### config.mk
export PLATFORM = ihp-sg13g2
export DESIGN_NAME = leb128_encoder_flat
export DESIGN_NICKNAME = d
export VERILOG_FILES = /design/src/rtl/leb128_encoder_if.sv /design/src/rtl/leb128_encoder.sv /design/src/flat_wrapper.sv
export SDC_FILE = /design/constraint.sdc
export NUM_CORES = 1
export LEC_CHECK = 0
export BUFFER_PORTS_ARGS = -buffer_cell sg13g2_buf_2
export CORE_MARGIN = 25
export CORE_UTILIZATION = 40
export CTS_CLUSTER_SIZE = 4
export DETAILED_ROUTE_END_ITERATION = 6
export PLACE_DENSITY_LB_ADDON = 0.1
export SLEW_MARGIN = 10
export SYNTH_ARGS = -nofsm -noshare
export SYNTH_HDL_FRONTEND = slang
export SYNTH_SLANG_ARGS = --single-unit
### constraint.sdc
create_clock -name clk -period 1.4 [get_ports clk]
set_input_delay 0 -clock clk [delete_from_list [all_inputs] [get_ports clk]]
set_output_delay 0 -clock clk [all_outputs]
set_load 0.05 [all_outputs]
### src/rtl/leb128_encoder_if.sv
// Value-in / byte-out stream bundle for the LEB128 encoder.
// The encoder takes the slave modport; the producer/consumer side takes master.
interface leb128_encoder_if;
  logic        in_valid;
  logic        in_ready;
  logic [63:0] in_value;
  logic        in_signed;
  logic        in_width64;
  logic        out_valid;
  logic        out_ready;
  logic [7:0]  out_data;
  logic        out_last;
  logic [3:0]  out_index;

  modport slave (
    input  in_valid, in_value, in_signed, in_width64, out_ready,
    output in_ready, out_valid, out_data, out_last, out_index
  );

  modport master (
    output in_valid, in_value, in_signed, in_width64, out_ready,
    input  in_ready, out_valid, out_data, out_last, out_index
  );
endinterface

### src/rtl/leb128_encoder.sv
// Serialises one integer per transaction into ULEB128/SLEB128 bytes, one byte
// per cycle, with back-to-back acceptance on the final byte.
module leb128_encoder #(
  parameter bit USE_64B = 1'b1
) (
  input  logic             clk,
  input  logic             reset,
  leb128_encoder_if.slave  bus
);
  localparam int W = USE_64B ? 64 : 32;

  typedef enum logic {IDLE, EMIT} state_t;

  state_t              state, state_nxt;
  logic [W-1:0]        v, v_load, nxt, lshr;
  logic signed [W-1:0] sv, ashr;
  logic [63:0]         ext32;
  logic                sgn, done, accept, xfer;
  logic [3:0]          idx;

  // Arithmetic shift kept in its own signed expression so it never degrades
  // to a logical shift inside a mixed-signedness ternary.
  assign sv   = v;
  assign ashr = sv >>> 7;
  assign lshr = v >> 7;
  assign nxt  = sgn ? ashr : lshr;
  assign done = sgn ? ((nxt == '0 && !v[6]) || (nxt == '1 && v[6])) : (nxt == '0);

  assign ext32  = bus.in_signed ? {{32{bus.in_value[31]}}, bus.in_value[31:0]}
                                : {32'd0, bus.in_value[31:0]};
  assign v_load = (USE_64B && bus.in_width64) ? bus.in_value[W-1:0] : ext32[W-1:0];

  assign xfer   = bus.out_valid && bus.out_ready;
  assign accept = bus.in_valid && bus.in_ready;

  always_ff @(posedge clk or negedge reset) begin
    if (!reset) state <= IDLE;
    else        state <= state_nxt;
  end

  always_comb begin
    state_nxt = state;
    case (state)
      IDLE: if (accept) state_nxt = EMIT;
      EMIT: if (xfer && done) state_nxt = accept ? EMIT : IDLE;
      default: state_nxt = IDLE;
    endcase
  end

  always_comb begin
    bus.out_valid = (state == EMIT);
    bus.out_data  = '0;
    bus.out_last  = 1'b0;
    bus.out_index = '0;
    if (state == EMIT) begin
      bus.out_data  = {~done, v[6:0]};
      bus.out_last  = done;
      bus.out_index = idx;
    end
    bus.in_ready = (state == IDLE) || ((state == EMIT) && done && bus.out_ready);
  end

  // Accept has priority: in EMIT it only fires together with the last transfer.
  always_ff @(posedge clk or negedge reset) begin
    if (!reset) begin
      v   <= '0;
      sgn <= 1'b0;
      idx <= '0;
    end else if (accept) begin
      v   <= v_load;
      sgn <= bus.in_signed;
      idx <= '0;
    end else if (xfer && !done) begin
      v   <= nxt;
      idx <= idx + 4'd1;
    end
  end
endmodule

### src/flat_wrapper.sv
// flat-port wrapper written by rule: the top's interface ports become plain ports
module leb128_encoder_flat 
#(
  parameter bit USE_64B = 1'b1
)
  (clk, reset, bus_in_valid, bus_in_value, bus_in_signed, bus_in_width64, bus_out_ready, bus_in_ready, bus_out_valid, bus_out_data, bus_out_last, bus_out_index);
  leb128_encoder_if bus_i ();
  input  logic clk;
  input  logic reset;
  input wire logic [$bits(bus_i.in_valid)-1:0] bus_in_valid;
  input wire logic [$bits(bus_i.in_value)-1:0] bus_in_value;
  input wire logic [$bits(bus_i.in_signed)-1:0] bus_in_signed;
  input wire logic [$bits(bus_i.in_width64)-1:0] bus_in_width64;
  input wire logic [$bits(bus_i.out_ready)-1:0] bus_out_ready;
  output wire logic [$bits(bus_i.in_ready)-1:0] bus_in_ready;
  output wire logic [$bits(bus_i.out_valid)-1:0] bus_out_valid;
  output wire logic [$bits(bus_i.out_data)-1:0] bus_out_data;
  output wire logic [$bits(bus_i.out_last)-1:0] bus_out_last;
  output wire logic [$bits(bus_i.out_index)-1:0] bus_out_index;
  assign bus_i.in_valid = bus_in_valid;
  assign bus_i.in_value = bus_in_value;
  assign bus_i.in_signed = bus_in_signed;
  assign bus_i.in_width64 = bus_in_width64;
  assign bus_i.out_ready = bus_out_ready;
  assign bus_in_ready = bus_i.in_ready;
  assign bus_out_valid = bus_i.out_valid;
  assign bus_out_data = bus_i.out_data;
  assign bus_out_last = bus_i.out_last;
  assign bus_out_index = bus_i.out_index;
  leb128_encoder #(.USE_64B(USE_64B)) u_core (.clk(clk), .reset(reset), .bus(bus_i));
endmodule
---- Yosys cells after proc, flatten, opt, wreduce, memory -nomap -nowiden ----
Cells that the tools add are included.
word-level totals
  output and inout bits ................... 15
  bits of input ports ..................... 70
  flip-flop bits (word level) ............. 70
  word-level logic and storage cells ...... 36
cells by class
  add/sub/neg operators ................... 1
  muxes and demuxes ....................... 14
  equality and inequality tests ........... 1
  reduce and logical (&&, ||, !) cells .... 14
  bitwise gates (word level) .............. 2
operator list
  cell                                                            count
  64-bit 2-to-1 mux                                               5
  64-bit == test (second input constant)                          1
  64-bit logical NOT                                              1
  4-bit 2-to-1 mux                                                3
  1-bit logical AND                                               8
  8-bit 2-to-1 mux                                                1
  4-bit by 1-bit adder with 4-bit output (second input constant)  1
  1-bit 2-to-1 mux                                                4
  1-bit logical NOT                                               2
  1-bit logical OR                                                2
  1-bit NOT                                                       2
  1-bit one-hot mux with 2 select lines                           1
  2-bit nonzero test                                              1

---- Longest topological paths before layout ----
Gate-level depths: netlist of the first run.
  depth after elaboration ................. 12
  depth in mapped cells ................... 11
  gate-level depth less buffers ........... 7

---- Worst setup path after synthesis of the first run ----
OpenSTA, ideal clock, no wires.
  path type ............................... register to register
  from .................................... register u_core.v[49] (netlist: u_core.sv[49])
  to ...................................... register u_core.v[50] (netlist: u_core.sv[50])
  cell stages (with the launch flop) ...... 9
  period minus slack after synthesis ...... 1.458 ns
  slack ................................... -0.058 ns
  data arrival time ....................... 1.341 ns
  path buffers ............................ 2
  cell sequence ........................... dfrbpq_1 -> nor4_1 -> nand4_1 -> nor3_2 -> a221oi_1 -> buf_4 -> buf_1 -> a221oi_1 -> a21o_1
on the way
  cells in the longest elaborated chain, start to end .. 10
RTL lines
  item                                                     RTL line              text
  start: declaration                                       leb128_encoder.sv:15  logic [W-1:0] v, v_load, nxt, lshr;
  start signal: assignment                                 leb128_encoder.sv:70  v <= v_load;
  start signal: assignment                                 leb128_encoder.sv:74  v <= nxt;
  64-bit 2-to-1 mux (*)                                    leb128_encoder.sv:26  assign nxt = sgn ? ashr : lshr;
  64-bit == test or 64-bit logical NOT (tied branches)     leb128_encoder.sv:27  assign done = sgn ? ((nxt == '0 && !v[6]) || (nxt == '1 && v[6])) : (nxt == '0);
  1-bit logical AND                                        leb128_encoder.sv:27
  1-bit logical OR                                         leb128_encoder.sv:27
  1-bit 2-to-1 mux (*)                                     leb128_encoder.sv:27
  1-bit logical AND (2 in a row)                           leb128_encoder.sv:60  bus.in_ready = (state == IDLE) || ((state == EMIT) && done && bus.out_ready);
  1-bit logical OR                                         leb128_encoder.sv:60
  1-bit logical AND                                        leb128_encoder.sv:34  assign accept = bus.in_valid && bus.in_ready;
  64-bit 2-to-1 mux or 2-bit nonzero test (tied branches)  n/a
Mark *: on every way between the ends. The rest lies on a longest branch, timed or not.
A chain may end at the register's enable or synchronous reset.

---- Final worst setup path of the first run ----
  from .................................... register u_core.v[51] (netlist: u_core.sv[51])
  to ...................................... register u_core.v[34] (netlist: u_core.sv[34])
Same word-level chain as after synthesis.

==> metrics.md, run 1 <==
| Metric | Value |
|---|---|
| Setup slack after layout | `-257.6 ps` |
| Avg Cell Area, Syn | `14.83 um^2` |
| Global-route wire length before repair | `34.66 mm` |
| GRT Total Usage | `0.08376` |
| CP delay by family, top | `simple AND/OR/NAND/NOR gates` |
| Final hold vios | `0` |
| ANT nets after route | `0` |
| Final wirelength | `22.13 mm` |
| Core area | `18880 um^2` |
| Compound-gate portion of the synthesized area | `0.2359` |
| Tmin final | `1658 ps` |
| Largest stage delay, worst path | `200 ps` |
| Layout cell share with drive strength beyond 1 | `0.2189` |
| Power per cell area | `509.9 nW/um^2` |
| CTS Buf Count | `17` |
| Gr ovfl total | `0` |
| Area after DPL | `9573 um^2` |
| Worst slack, placed | `-295.5 ps` |
| Worst Hold Class | `input port to register` |
| Crit. End Element | `register` |
| CP most frequent cell | `buf_1` |
| Drt pass-1 iters | `4` |
| Relative slew slack | `0.8625` |
| Nets | `889` |
| Synth cell types | `26` |
| Skew final | `4.383 ps` |
| TritonCTS clock tree | `built` |
| Initial Util | `0.4117` |
| #FFs+latches synth | `70` |
| Gpl congestion | `0.5120` |
| Setup Crit Path Kind | `register to register` |
| Post-synthesis mux area share | `0.002335` |
| Seq/Total Area, Yosys | `0.4414` |
| Row cnt | `36` |
| XOR/XNOR Fraction of Synth Area | `0` |
| Tcrit/Tclk final | `1.184` |
| Clock transition at the registers of the reported paths | `30 ps` |
| Worst EP arrival | `1830 ps` |
| Diodes inserted | `0` |
| # IOs | `85` |
| Worst ir drop on vdd | `0.006744 V` |
| Status | `finished, violations left` |
| Worst hold slack | `6.510 ps` |
| Max-fanout violation count | `1` |
| Final instance area | `12170 um^2` |
| Final Max Slew Viols | `0` |
| Initial antenna violation count | `0` |
| Max Root-Sink Buffers | `2` |
| Req. time, crit path | `1580 ps` |
| Worst-path cell chain | `buf_1, nand4_1, nor4_2, buf_1, and4_1, a21oi_2, o21ai_1, buf_8, buf_16, a221oi_1, a21o_1` |
| Failing checks | `fanout limit, setup timing` |
| CTS H-tree depth | `4` |
| CTS sink count | `70` |
| Mapped Area | `7771 um^2` |
| DR iter-0 viols | `317` |
| RSZ-0062 raised after global routing | `true` |
| Wire per inst | `26.76 um` |
| Critical path startpoint category | `register` |
| Chip width | `189.4 um` |
| Worst slew pin tran | `344.7 ps` |
| Leak | `530.0 nW` |
| Synth top area cells | `dfrbpq_1 44%, a221oi_1 11%, a22oi_1 5.7%` |
| Setup violators final | `73` |
| Synth top area share | `0.4414` |
| Tap cells | `0` |
| Dpl hpwl | `17.19 mm` |
| Vias per cell | `5.969` |
| Fillers | `952` |
| Setup TNS | `-14690 ps` |
| Vias in the first global route | `5115` |
| Largest family of logic cells by synthesized area | `compound AO/OA/AOI/OAI gates` |
| Max cap viols | `0` |
| DRC viols | `0` |
| Cell taking the most area after synthesis | `dfrbpq_1` |
| Post-Route Utilization | `0.6448` |
| Via count | `4936` |
| Fmax achieved | `0.6033 GHz` |
| Cells after Synth | `524` |
| Buffer and inverter count on the worst path | `4` |
| Simple-Gate Fraction of Synth Area | `0.2095` |
| Die Y | `189.4 um` |
| Max FO, Critical Path | `8` |
| Syn_nets | `594` |
| Die ar. | `35870 um^2` |
| Worst-Skew Late Latency | `290 ps` |
| CTS Root Cell | `buf_8` |
| CP max stage cell | `nor4_2` |
| Area growth from synthesis to layout | `56.64%` |
| Maximum number of pins on one net before global-route repair | `17` |
| Yosys warnings | `1` |
| IO Port Bufs | `84` |
## layout make-up
type	count	area (um^2)	area share
Multi-Input combinational cell	337	3612	0.2968
Sequential cell	70	3440	0.2826
Clock inverter	10	54.43	0.004472
Clock buffer	17	749.3	0.06156
Timing Repair Buffer	321	3923	0.3223
Inverter	72	393.7	0.03234
## what timing repair did
item / in CTS / in global routing
gates cloned: 0 / 0
setup buffers: 6 / 13
setup endpoints to repair: 77 / 77
gates resized for setup: 53 / 32
pin swaps: 27 / 20
hold buffers: 61 / 0
endpoints found under the hold margin: 59 / 0
## state kept, by name, summed over array words and instances (netlist names)
signal	count
u_core.bus.out_valid	1
u_core.idx	4
u_core.sv	64
u_core.sgn	1
## synthesized netlist by cell type
cell type	count
a21o_1	27
a21oi_1	15
a221oi_1	57
a22oi_1	41
and2_1	3
and4_1	1
buf_1	29
buf_2	5
buf_4	5
buf_8	6
dfrbpq_1	70
inv_1	72
mux2_1	1
nand2_1	34
nand2b_1	15
nand3_1	5
nand3b_1	3
nand4_1	19
nor2_1	53
nor2_2	1
nor2b_1	32
nor3_1	3
nor3_2	1
nor4_1	16
o21ai_1	9
or2_1	1
## per-layer routing
layer	wire, um	up-vias	track usage
Metal1	-	2535	-
Metal2	11490	2269	0.2062
Metal3	9960	132	0.1354
Metal4	687	0	0.001110
Metal5	0	-	0
## power breakdown
part,switching [mW],internal [mW]
clock,0.737,1.73
sequential,0.0772,2.84
combinational,0.421,0.404
## worst paths after layout
| path | startpoint | to | slack (ps) | depth (start not counted) |
|---|---|---|---|---|
| setup reg to reg | u_core.sv[51] | u_core.sv[34] | -260 | 11 |
| hold reg to reg | u_core.sv[2] | u_core.sv[2] | 300 | 2 |
| hold / removal | bus_in_value[32] | u_core.sv[32] | 7 | 4 |
| max in group asynchronous | reset | u_core.sv[47] | 500 | 4 |
| setup / recovery | u_core.sv[51] | u_core.sv[34] | -260 | 11 |
| min in group asynchronous | reset | u_core.sv[21] | 300 | 2 |
## cell usage in the layout, fill, tap and decap left out, drive strengths merged
cell type	n
nor2	54
inv	82
and2	3
nand4	19
dfrbpq	70
nand2b	15
a221oi	57
o21ai	9
a21o	27
and4	1
dlygate4sd3	61
a21oi	15
nor4	16
buf	277
nor2b	32
nand3	5
nand3b	3
or2	1
mux2	1
nor3	4
nand2	34
a22oi	41
## worst min-delay path: stages
cell      delay (ps)
buf_2             60
nand2_1           50
a221oi_1          70
a21o_1            80
## per-stage QoR
| stage | power, mW | instances |
|---|---|---|
| finish | 6.207 | 827 |
| global route | 6.414 | 827 |
| CTS | 6.229 | 816 |
| detailed placement | 3.617 | 722 |
| global placement | 3.607 | 722 |
| floorplan | 3.310 | 524 |
## cells by family (layout without fill, tap and decap cells)
family          count (synthesis)  in the layout
buf+inv                       117            420
compound gates                149            149
mux                             1              1
simple gates                  187            187
flops                          70             70
(Power assumes the default switching activity.)
==> run 2, diff against run 1 <==
--- a/config.mk
+++ b/config.mk
@@ -7,7 +7,7 @@
 export LEC_CHECK = 0
 export BUFFER_PORTS_ARGS = -buffer_cell sg13g2_buf_2
 export CORE_MARGIN = 25
-export CORE_UTILIZATION = 40
+export CORE_UTILIZATION = 30
 export CTS_CLUSTER_SIZE = 4
 export DETAILED_ROUTE_END_ITERATION = 6
 export PLACE_DENSITY_LB_ADDON = 0.1
==> constraint.sdc (replaced) <==
create_clock -name clk -period 1.8 [get_ports clk]
set_input_delay 0 -clock clk [delete_from_list [all_inputs] [get_ports clk]]
set_output_delay 0 -clock clk [all_outputs]
set_load 0.05 [all_outputs]
==> run 2 against run 1 <==
Against the previous run: the flow finishes with violations (fanout limit); sequential cell count unchanged; clock skew is 0.74 ps higher; core utilization fell by 22 points; wire length shrank 0.22%; die area is 24% higher; global-route usage shrank 1.7 points; combinational power shrank 31%; critical endpoint is now u_core.sv[30]; highest routed layer unchanged.
==> metrics.md, run 2 (same netlist as run 1, synthesis figures left out) <==
| Metric | Value |
|---|---|
| Psw | `0.9378 mW (was 1.235 mW)` |
| Max cap viols | `0 (unchanged)` |
| Area after DPL | `8785 um^2 (was 9573 um^2)` |
| Final hold vios | `0 (unchanged)` |
| P_int | `3.812 mW (was 4.972 mW)` |
| Setup TNS | `0 ps (was -14690 ps)` |
| Relative slew slack | `0.8671 (was 0.8625)` |
| Via count | `4612 (was 4936)` |
| CTS H-tree depth | `4 (unchanged)` |
| Sw Share | `0.1974 (was 0.1989)` |
| Final instance area | `10730 um^2 (was 12170 um^2)` |
| Nets | `804 (was 889)` |
| Max FO, Critical Path | `8 (unchanged)` |
| Reg-to-Reg End | `u_core.sv[30] (was u_core.sv[34])` |
| Global-route wire length before repair | `33.82 mm (was 34.66 mm)` |
| DRC viols | `0 (unchanged)` |
| IO Port Bufs | `84 (unchanged)` |
| Worst slew pin tran | `333.3 ps (was 344.7 ps)` |
| Commonest non-fill, non-tap cells in the layout | `96 x buf_2, 82 x inv_1, 75 x buf_1 (was 122 x buf_1, 97 x buf_2, 81 x inv_1)` |
| Fillers | `1600 (was 952)` |
| Reg2Reg Launch Point | `u_core.sv[47] (was u_core.sv[51])` |
| Status | `finished, violations left (unchanged)` |
| Dpl hpwl | `17.64 mm (was 17.19 mm)` |
| CTS sink count | `70 (unchanged)` |
| Maximum number of pins on one net before global-route repair | `17 (unchanged)` |
| Max reg flops | `64 (unchanged)` |
| Req. time, crit path | `1950 ps (was 1580 ps)` |
| Clock transition at the registers of the reported paths | `30 ps (about the same)` |
| Max Root-Sink Buffers | `2 (unchanged)` |
| Wire per inst | `29.76 um (was 26.76 um)` |
| Diodes inserted | `0 (unchanged)` |
| Layout cell share with drive strength beyond 1 | `0.1927 (was 0.2189)` |
| Tmin final | `1691 ps (was 1658 ps)` |
| Skew final | `5.124 ps (was 4.383 ps)` |
| Chip width | `210.9 um (was 189.4 um)` |
| Setup violators final | `0 (was 73)` |
| Metal2 WL | `11.27 mm (was 11.49 mm)` |
| CP endpoint | `u_core.sv[30] (was u_core.sv[34])` |
| RSZ-0062 raised after global routing | `true (unchanged)` |
| Tcrit/Tclk final | `0.9395 (was 1.184)` |
| Area of the multi-input gates | `3605 um^2 (was 3612 um^2)` |
| Worst Setup SP | `u_core.sv[47] (was u_core.sv[51])` |
| Vias in the first global route | `4913 (was 5115)` |
| Metal4 Wirelength | `962 um (was 687 um)` |
| Worst Hold Class | `input port to register (unchanged)` |
| CTS Root Cell | `buf_8 (unchanged)` |
| Critical path startpoint category | `register (unchanged)` |
| Crit. End Element | `register (unchanged)` |
| Max-fanout violation count | `1 (unchanged)` |
| Final wirelength | `22.08 mm (was 22.13 mm)` |
| Vias per cell | `6.216 (was 5.969)` |
| Comb power frac | `0.120 (was 0.133)` |
| Clock power frac | `0.402 (was 0.397)` |
| R2R Setup Slk | `110 ps (was -260 ps)` |
| Initial antenna violation count | `0 (unchanged)` |
| Tap cells | `0 (unchanged)` |
| Gr ovfl total | `0 (unchanged)` |
| Worst reg-to-reg path cell count | `10 (was 11)` |
| Power per cell area | `442.8 nW/um^2 (was 509.9 nW/um^2)` |
| # IOs | `85 (unchanged)` |
| Area growth from synthesis to layout | `38.08% (was 56.64%)` |
| Worst ir drop on vdd | `0.008824 V (was 0.006744 V)` |
| Drt pass-1 iters | `4 (unchanged)` |
| GRT Total Usage | `0.06646 (was 0.08376)` |
| Fmax achieved | `0.5913 GHz (was 0.6033 GHz)` |
| Sequential share of power | `0.478 (was 0.470)` |
| Worst EP arrival | `1840 ps (was 1830 ps)` |
| Setup Crit Path Kind | `register to register (unchanged)` |
| Initial Util | `0.3053 (was 0.4117)` |
| Row cnt | `42 (was 36)` |
| Leading cell type in the layout, fill and taps excluded | `buf_2 (was buf_1)` |
| Routed Metal3 length | `9.855 mm (was 9.960 mm)` |
| Core area | `25450 um^2 (was 18880 um^2)` |
| DR iter-0 viols | `292 (was 317)` |
| Die Y | `210.9 um (was 189.4 um)` |
| Worst-Skew Late Latency | `300 ps (was 290 ps)` |
| ANT nets after route | `0 (unchanged)` |
| Gpl congestion | `0.5015 (was 0.5120)` |
| Final Max Slew Viols | `0 (unchanged)` |
| Seq. cell area | `3446 um^2 (was 3440 um^2)` |
| TritonCTS clock tree | `built (unchanged)` |
| Leak | `986.4 nW (was 530.0 nW)` |
| CTS Buf Count | `17 (unchanged)` |
| Die ar. | `44500 um^2 (was 35870 um^2)` |
| Failing checks | `fanout limit (was fanout limit, setup timing)` |
==> run 2: changes by cell type in the layout (fill, tap and decap cells not counted), sizes merged <==
cell,before,now
dlygate4sd3,61,59
buf,277,194
==> run 2: worst min-delay path by stage <==
stage | cells past startpoint | endpoint | from | slack [ps]
after floorplan | 0 | u_core.bus.out_valid | reset | 100
after CTS | 4 | u_core.sv[34] | bus_in_value[34] | 0.4
after global placement | 2 | u_core.sgn | bus_in_signed | 200
final | 4 | u_core.sv[34] | bus_in_value[34] | 1
after detailed placement | 2 | u_core.sgn | bus_in_signed | 210
after global routing | 4 | u_core.sv[34] | bus_in_value[34] | 1
==> run 2: per-stage QoR <==
| stage | cells | setup WS, ps | power, mW | util | hold slack, ps |
|---|---|---|---|---|---|
| 3_3_place_gp | 653 | -1.761 | 2.777 | 0.3449 | 204.3 |
| 3_5_place_dp | 654 | -22.51 | 2.781 | 0.3452 | 211.5 |
| 5_1_grt | 742 | -4.341 | 4.911 | 0.4216 | 1.457 |
| 4_1_cts | 741 | 8.145 | 4.783 | 0.4153 | 0.3878 |
| 2_1_floorplan | 524 | 341.9 | 2.575 | - | 97.01 |
| 6_report | 742 | 108.9 | 4.751 | 0.4216 | 1.399 |
==> run 2: final cells by class <==
cell class / count / share of cell area
Clock buffer: 17 / 0.06983
Clock inverter: 10 / 0.005073
Inverter: 72 / 0.03652
Multi-Input combinational cell: 337 / 0.3360
Sequential cell: 70 / 0.3211
Timing Repair Buffer: 236 / 0.2315
==> run 2: power groups by stage <==
stage                     clock (mW)  sequential (mW)  combinational [mW]
after floorplan                    0             2.26               0.315
after detailed placement           0             2.29               0.496
after CTS                       1.94             2.27               0.576
after global placement             0             2.28               0.493
final                           1.91             2.27               0.572
after global routing            2.00             2.28               0.628
==> run 2: per-layer routing <==
| layer | up-vias | track usage | share of wire |
|---|---|---|---|
| Metal5 | - | 0 | 0 |
| Metal4 | 0 | 0.002742 | 0.044 |
| Metal3 | 95 | 0.1062 | 0.45 |
| Metal2 | 2153 | 0.1632 | 0.51 |
| Metal1 | 2364 | - | - |
==> run 2: what timing repair did <==
item / 4_1_cts / 5_1_grt
setup buffers: 1 / 1
hold buffers: 59 / 0
setup endpoints to repair: 5 / 66
pin swaps: 2 / 15
hold endpoints to repair: 60 / 0
gates cloned: 0 / 0
resized for setup: 1 / 29
==> run 2: worst max-delay path, stage by stage, from the launching register on <==
cell and delay [ps]:
dfrbpq_1 230, nor4_2 170, nand4_1 160, nor3_2 130, a221oi_1 130, buf_2 130
buf_1 150, buf_1 180, a22oi_1 120, nor2b_1 50, a221oi_1 90
==> run 3, diff against run 2 <==
--- a/config.mk
+++ b/config.mk
@@ -7,7 +7,7 @@
 export LEC_CHECK = 0
 export BUFFER_PORTS_ARGS = -buffer_cell sg13g2_buf_2
 export CORE_MARGIN = 25
-export CORE_UTILIZATION = 30
+export CORE_UTILIZATION = 45
 export CTS_CLUSTER_SIZE = 4
 export DETAILED_ROUTE_END_ITERATION = 6
 export PLACE_DENSITY_LB_ADDON = 0.1
==> run 3 against run 2 <==
Against the previous run: the run still ends with fanout limit unresolved; register-to-register slack about the same; via count increased by 1.7%; sequential share of layout area increased by 1.2 points; cell area decreased by 3.8%; combinational power increased by 0.7%; critical endpoint is now u_core.sv[16]; largest power group unchanged.
==> metrics.md, run 3 (same netlist as run 1, synthesis figures left out) <==
| Metric | Value |
|---|---|
| Tmin final | `1681 ps (was 1691 ps)` |
| # IOs | `85 (unchanged)` |
| Initial Util | `0.4631 (was 0.3053)` |
| Reg2Reg Launch Point | `u_core.sv[59] (was u_core.sv[47])` |
| TritonCTS clock tree | `built (unchanged)` |
| Final wirelength | `20.38 mm (was 22.08 mm)` |
| CTS Root Cell | `buf_4 (was buf_8)` |
| Leading cell type in the layout, fill and taps excluded | `buf_2 (unchanged)` |
| Status | `finished, violations left (unchanged)` |
| Worst slew pin tran | `361.0 ps (was 333.3 ps)` |
| Core area | `16780 um^2 (was 25450 um^2)` |
| Worst ir drop on vdd | `0.005804 V (was 0.008824 V)` |
| Vias per cell | `6.345 (was 6.216)` |
| Wire per inst | `27.58 um (was 29.76 um)` |
| Chip width | `181.4 um (was 210.9 um)` |
| Gr ovfl total | `0 (unchanged)` |
| GRT Total Usage | `0.08383 (was 0.06646)` |
| Max-fanout violation count | `1 (unchanged)` |
| Die ar. | `32910 um^2 (was 44500 um^2)` |
| Vias in the first global route | `4738 (was 4913)` |
| Critical path startpoint category | `register (unchanged)` |
| Setup violators final | `0 (unchanged)` |
| CTS H-tree depth | `4 (unchanged)` |
| Worst slack, placed | `79.79 ps (was -22.51 ps)` |
| Diodes inserted | `0 (unchanged)` |
| Final hold vios | `0 (unchanged)` |
| Layout cell share with drive strength beyond 1 | `0.1746 (was 0.1927)` |
| Post-Route Utilization | `0.6154 (was 0.4216)` |
| ANT nets after route | `0 (unchanged)` |
| Tcrit/Tclk final | `0.9337 (was 0.9395)` |
| Setup Crit Path Kind | `register to register (unchanged)` |
| Area growth from synthesis to layout | `32.87% (was 38.08%)` |
| Nets | `801 (was 804)` |
| Relative slew slack | `0.8560 (was 0.8671)` |
| Fmax achieved | `0.5950 GHz (was 0.5913 GHz)` |
| Drt pass-1 iters | `4 (unchanged)` |
| Critical hold path startpoint | `bus_in_value[59] (was bus_in_value[34])` |
| Final Max Slew Viols | `0 (unchanged)` |
| Power per cell area | `383.8 nW/um^2 (was 442.8 nW/um^2)` |
| DRC viols | `0 (unchanged)` |
| Worst Hold Class | `input port to register (unchanged)` |
| Max Root-Sink Buffers | `2 (unchanged)` |
| IO Port Bufs | `84 (unchanged)` |
| Setup bufs post-CTS | `0 (was 1)` |
| Leak | `476.0 nW (was 986.4 nW)` |
| Max FO, Critical Path | `8 (unchanged)` |
| CTS sink count | `70 (unchanged)` |
| Crit. End Element | `register (unchanged)` |
| Gpl congestion | `0.5120 (was 0.5015)` |
| Global-route wire length before repair | `31.95 mm (was 33.82 mm)` |
| Worst Setup SP | `u_core.sv[59] (was u_core.sv[47])` |
| Failing checks | `fanout limit (unchanged)` |
| Clock transition at the registers of the reported paths | `30 ps (about the same)` |
| Max reg flops | `64 (unchanged)` |
| Commonest non-fill, non-tap cells in the layout | `97 x buf_2, 82 x inv_1, 67 x dlygate4sd3_1, 67 x dfrbpq_1, 66 x buf_1 (was 96 x buf_2, 82 x inv_1, 75 x buf_1)` |
| RSZ-0062 raised after global routing | `true (unchanged)` |
| CTS Buf Count | `17 (unchanged)` |
| Setup slack after layout | `119.4 ps (was 108.9 ps)` |
| Req. time, crit path | `1980 ps (was 1950 ps)` |
| Max cap viols | `0 (unchanged)` |
| Initial antenna violation count | `0 (unchanged)` |
| Tap cells | `0 (unchanged)` |
| Via count | `4689 (was 4612)` |
| Maximum number of pins on one net before global-route repair | `17 (unchanged)` |
| Worst-Skew Late Latency | `330 ps (was 300 ps)` |
| Die Y | `181.4 um (was 210.9 um)` |
| R2R Setup Slk | `120 ps (was 110 ps)` |
| Fillers | `876 (was 1600)` |
| Dpl hpwl | `15.77 mm (was 17.64 mm)` |
| Skew final | `3.454 ps (was 5.124 ps)` |
| DR iter-0 viols | `368 (was 292)` |
| Worst EP arrival | `1860 ps (was 1840 ps)` |
| Row cnt | `34 (was 42)` |
run 3: cell types whose count changed in the layout (fill, tap and decap cells not counted), sizes merged:
cell / before / now
buf: 194 / 183
dlygate4sd3: 59 / 67
run 3: worst max-delay path, stage by stage (launching register included):
cell      delay [ps]
dfrbpq_1         250
nor4_2           210
nand3_1          130
nor2_1           130
a221oi_1         130
buf_1            120
buf_2            130
buf_1            160
a22oi_1          130
nor2b_1           60
a221oi_1          90
run 3: stage by stage:
stage / std cells / area [um^2] / TNS [ps] / hold slack, ps / power, mW
after floorplan: 524 / 7771 / 0 / 97.01 / 2.575
after global placement: 645 / 8693 / 0 / 180.4 / 2.759
after detailed placement: 645 / 8693 / 0 / 194.1 / 2.767
after CTS: 739 / 10250 / 0 / 8.769 / 3.979
after global routing: 739 / 10330 / -43.16 / 28.82 / 4.106
final: 739 / 10330 / 0 / 31.80 / 3.963
run 3: per-layer routing:
metal	GRT usage	wire length [um]
Metal4	0.002148	1133
Metal2	0.2138	10380
Metal3	0.1290	8841
Metal5	0	22
run 3: final timing paths:
check	endpoint	cells after the start
min in group asynchronous	u_core.sv[4]	2
max in group asynchronous	u_core.sv[47]	5
hold / removal	u_core.sv[59]	5
setup / recovery	u_core.sv[16]	10
setup reg to reg	u_core.sv[16]	10
hold reg to reg	u_core.sv[3]	2
run 3: area by class of cell:
class,instances,area [um^2],area share
multi-input cells,337,3547,0.3435
flip-flops and latches,70,3435,0.3326
repair buffers,233,2506,0.2427
clock buffers,17,391.9,0.03795
inverters,72,391.9,0.03795
clock inverters,10,54.43,0.005271
run 3: what timing repair did:
item	4_1_cts	5_1_grt
hold endpoints to repair	68	0
endpoints found under the setup margin	1	57
gates resized for setup	3	14
pin swaps	0	8
hold buffers	67	0
run 3: power breakdown:
part | internal [mW] | switching, mW | total [mW]
Clock | 0.685 | 0.438 | 1.12
Combinational | 0.264 | 0.312 | 0.576
Sequential | 2.20 | 0.0584 | 2.26
Total | 3.15 | 0.809 | 3.96
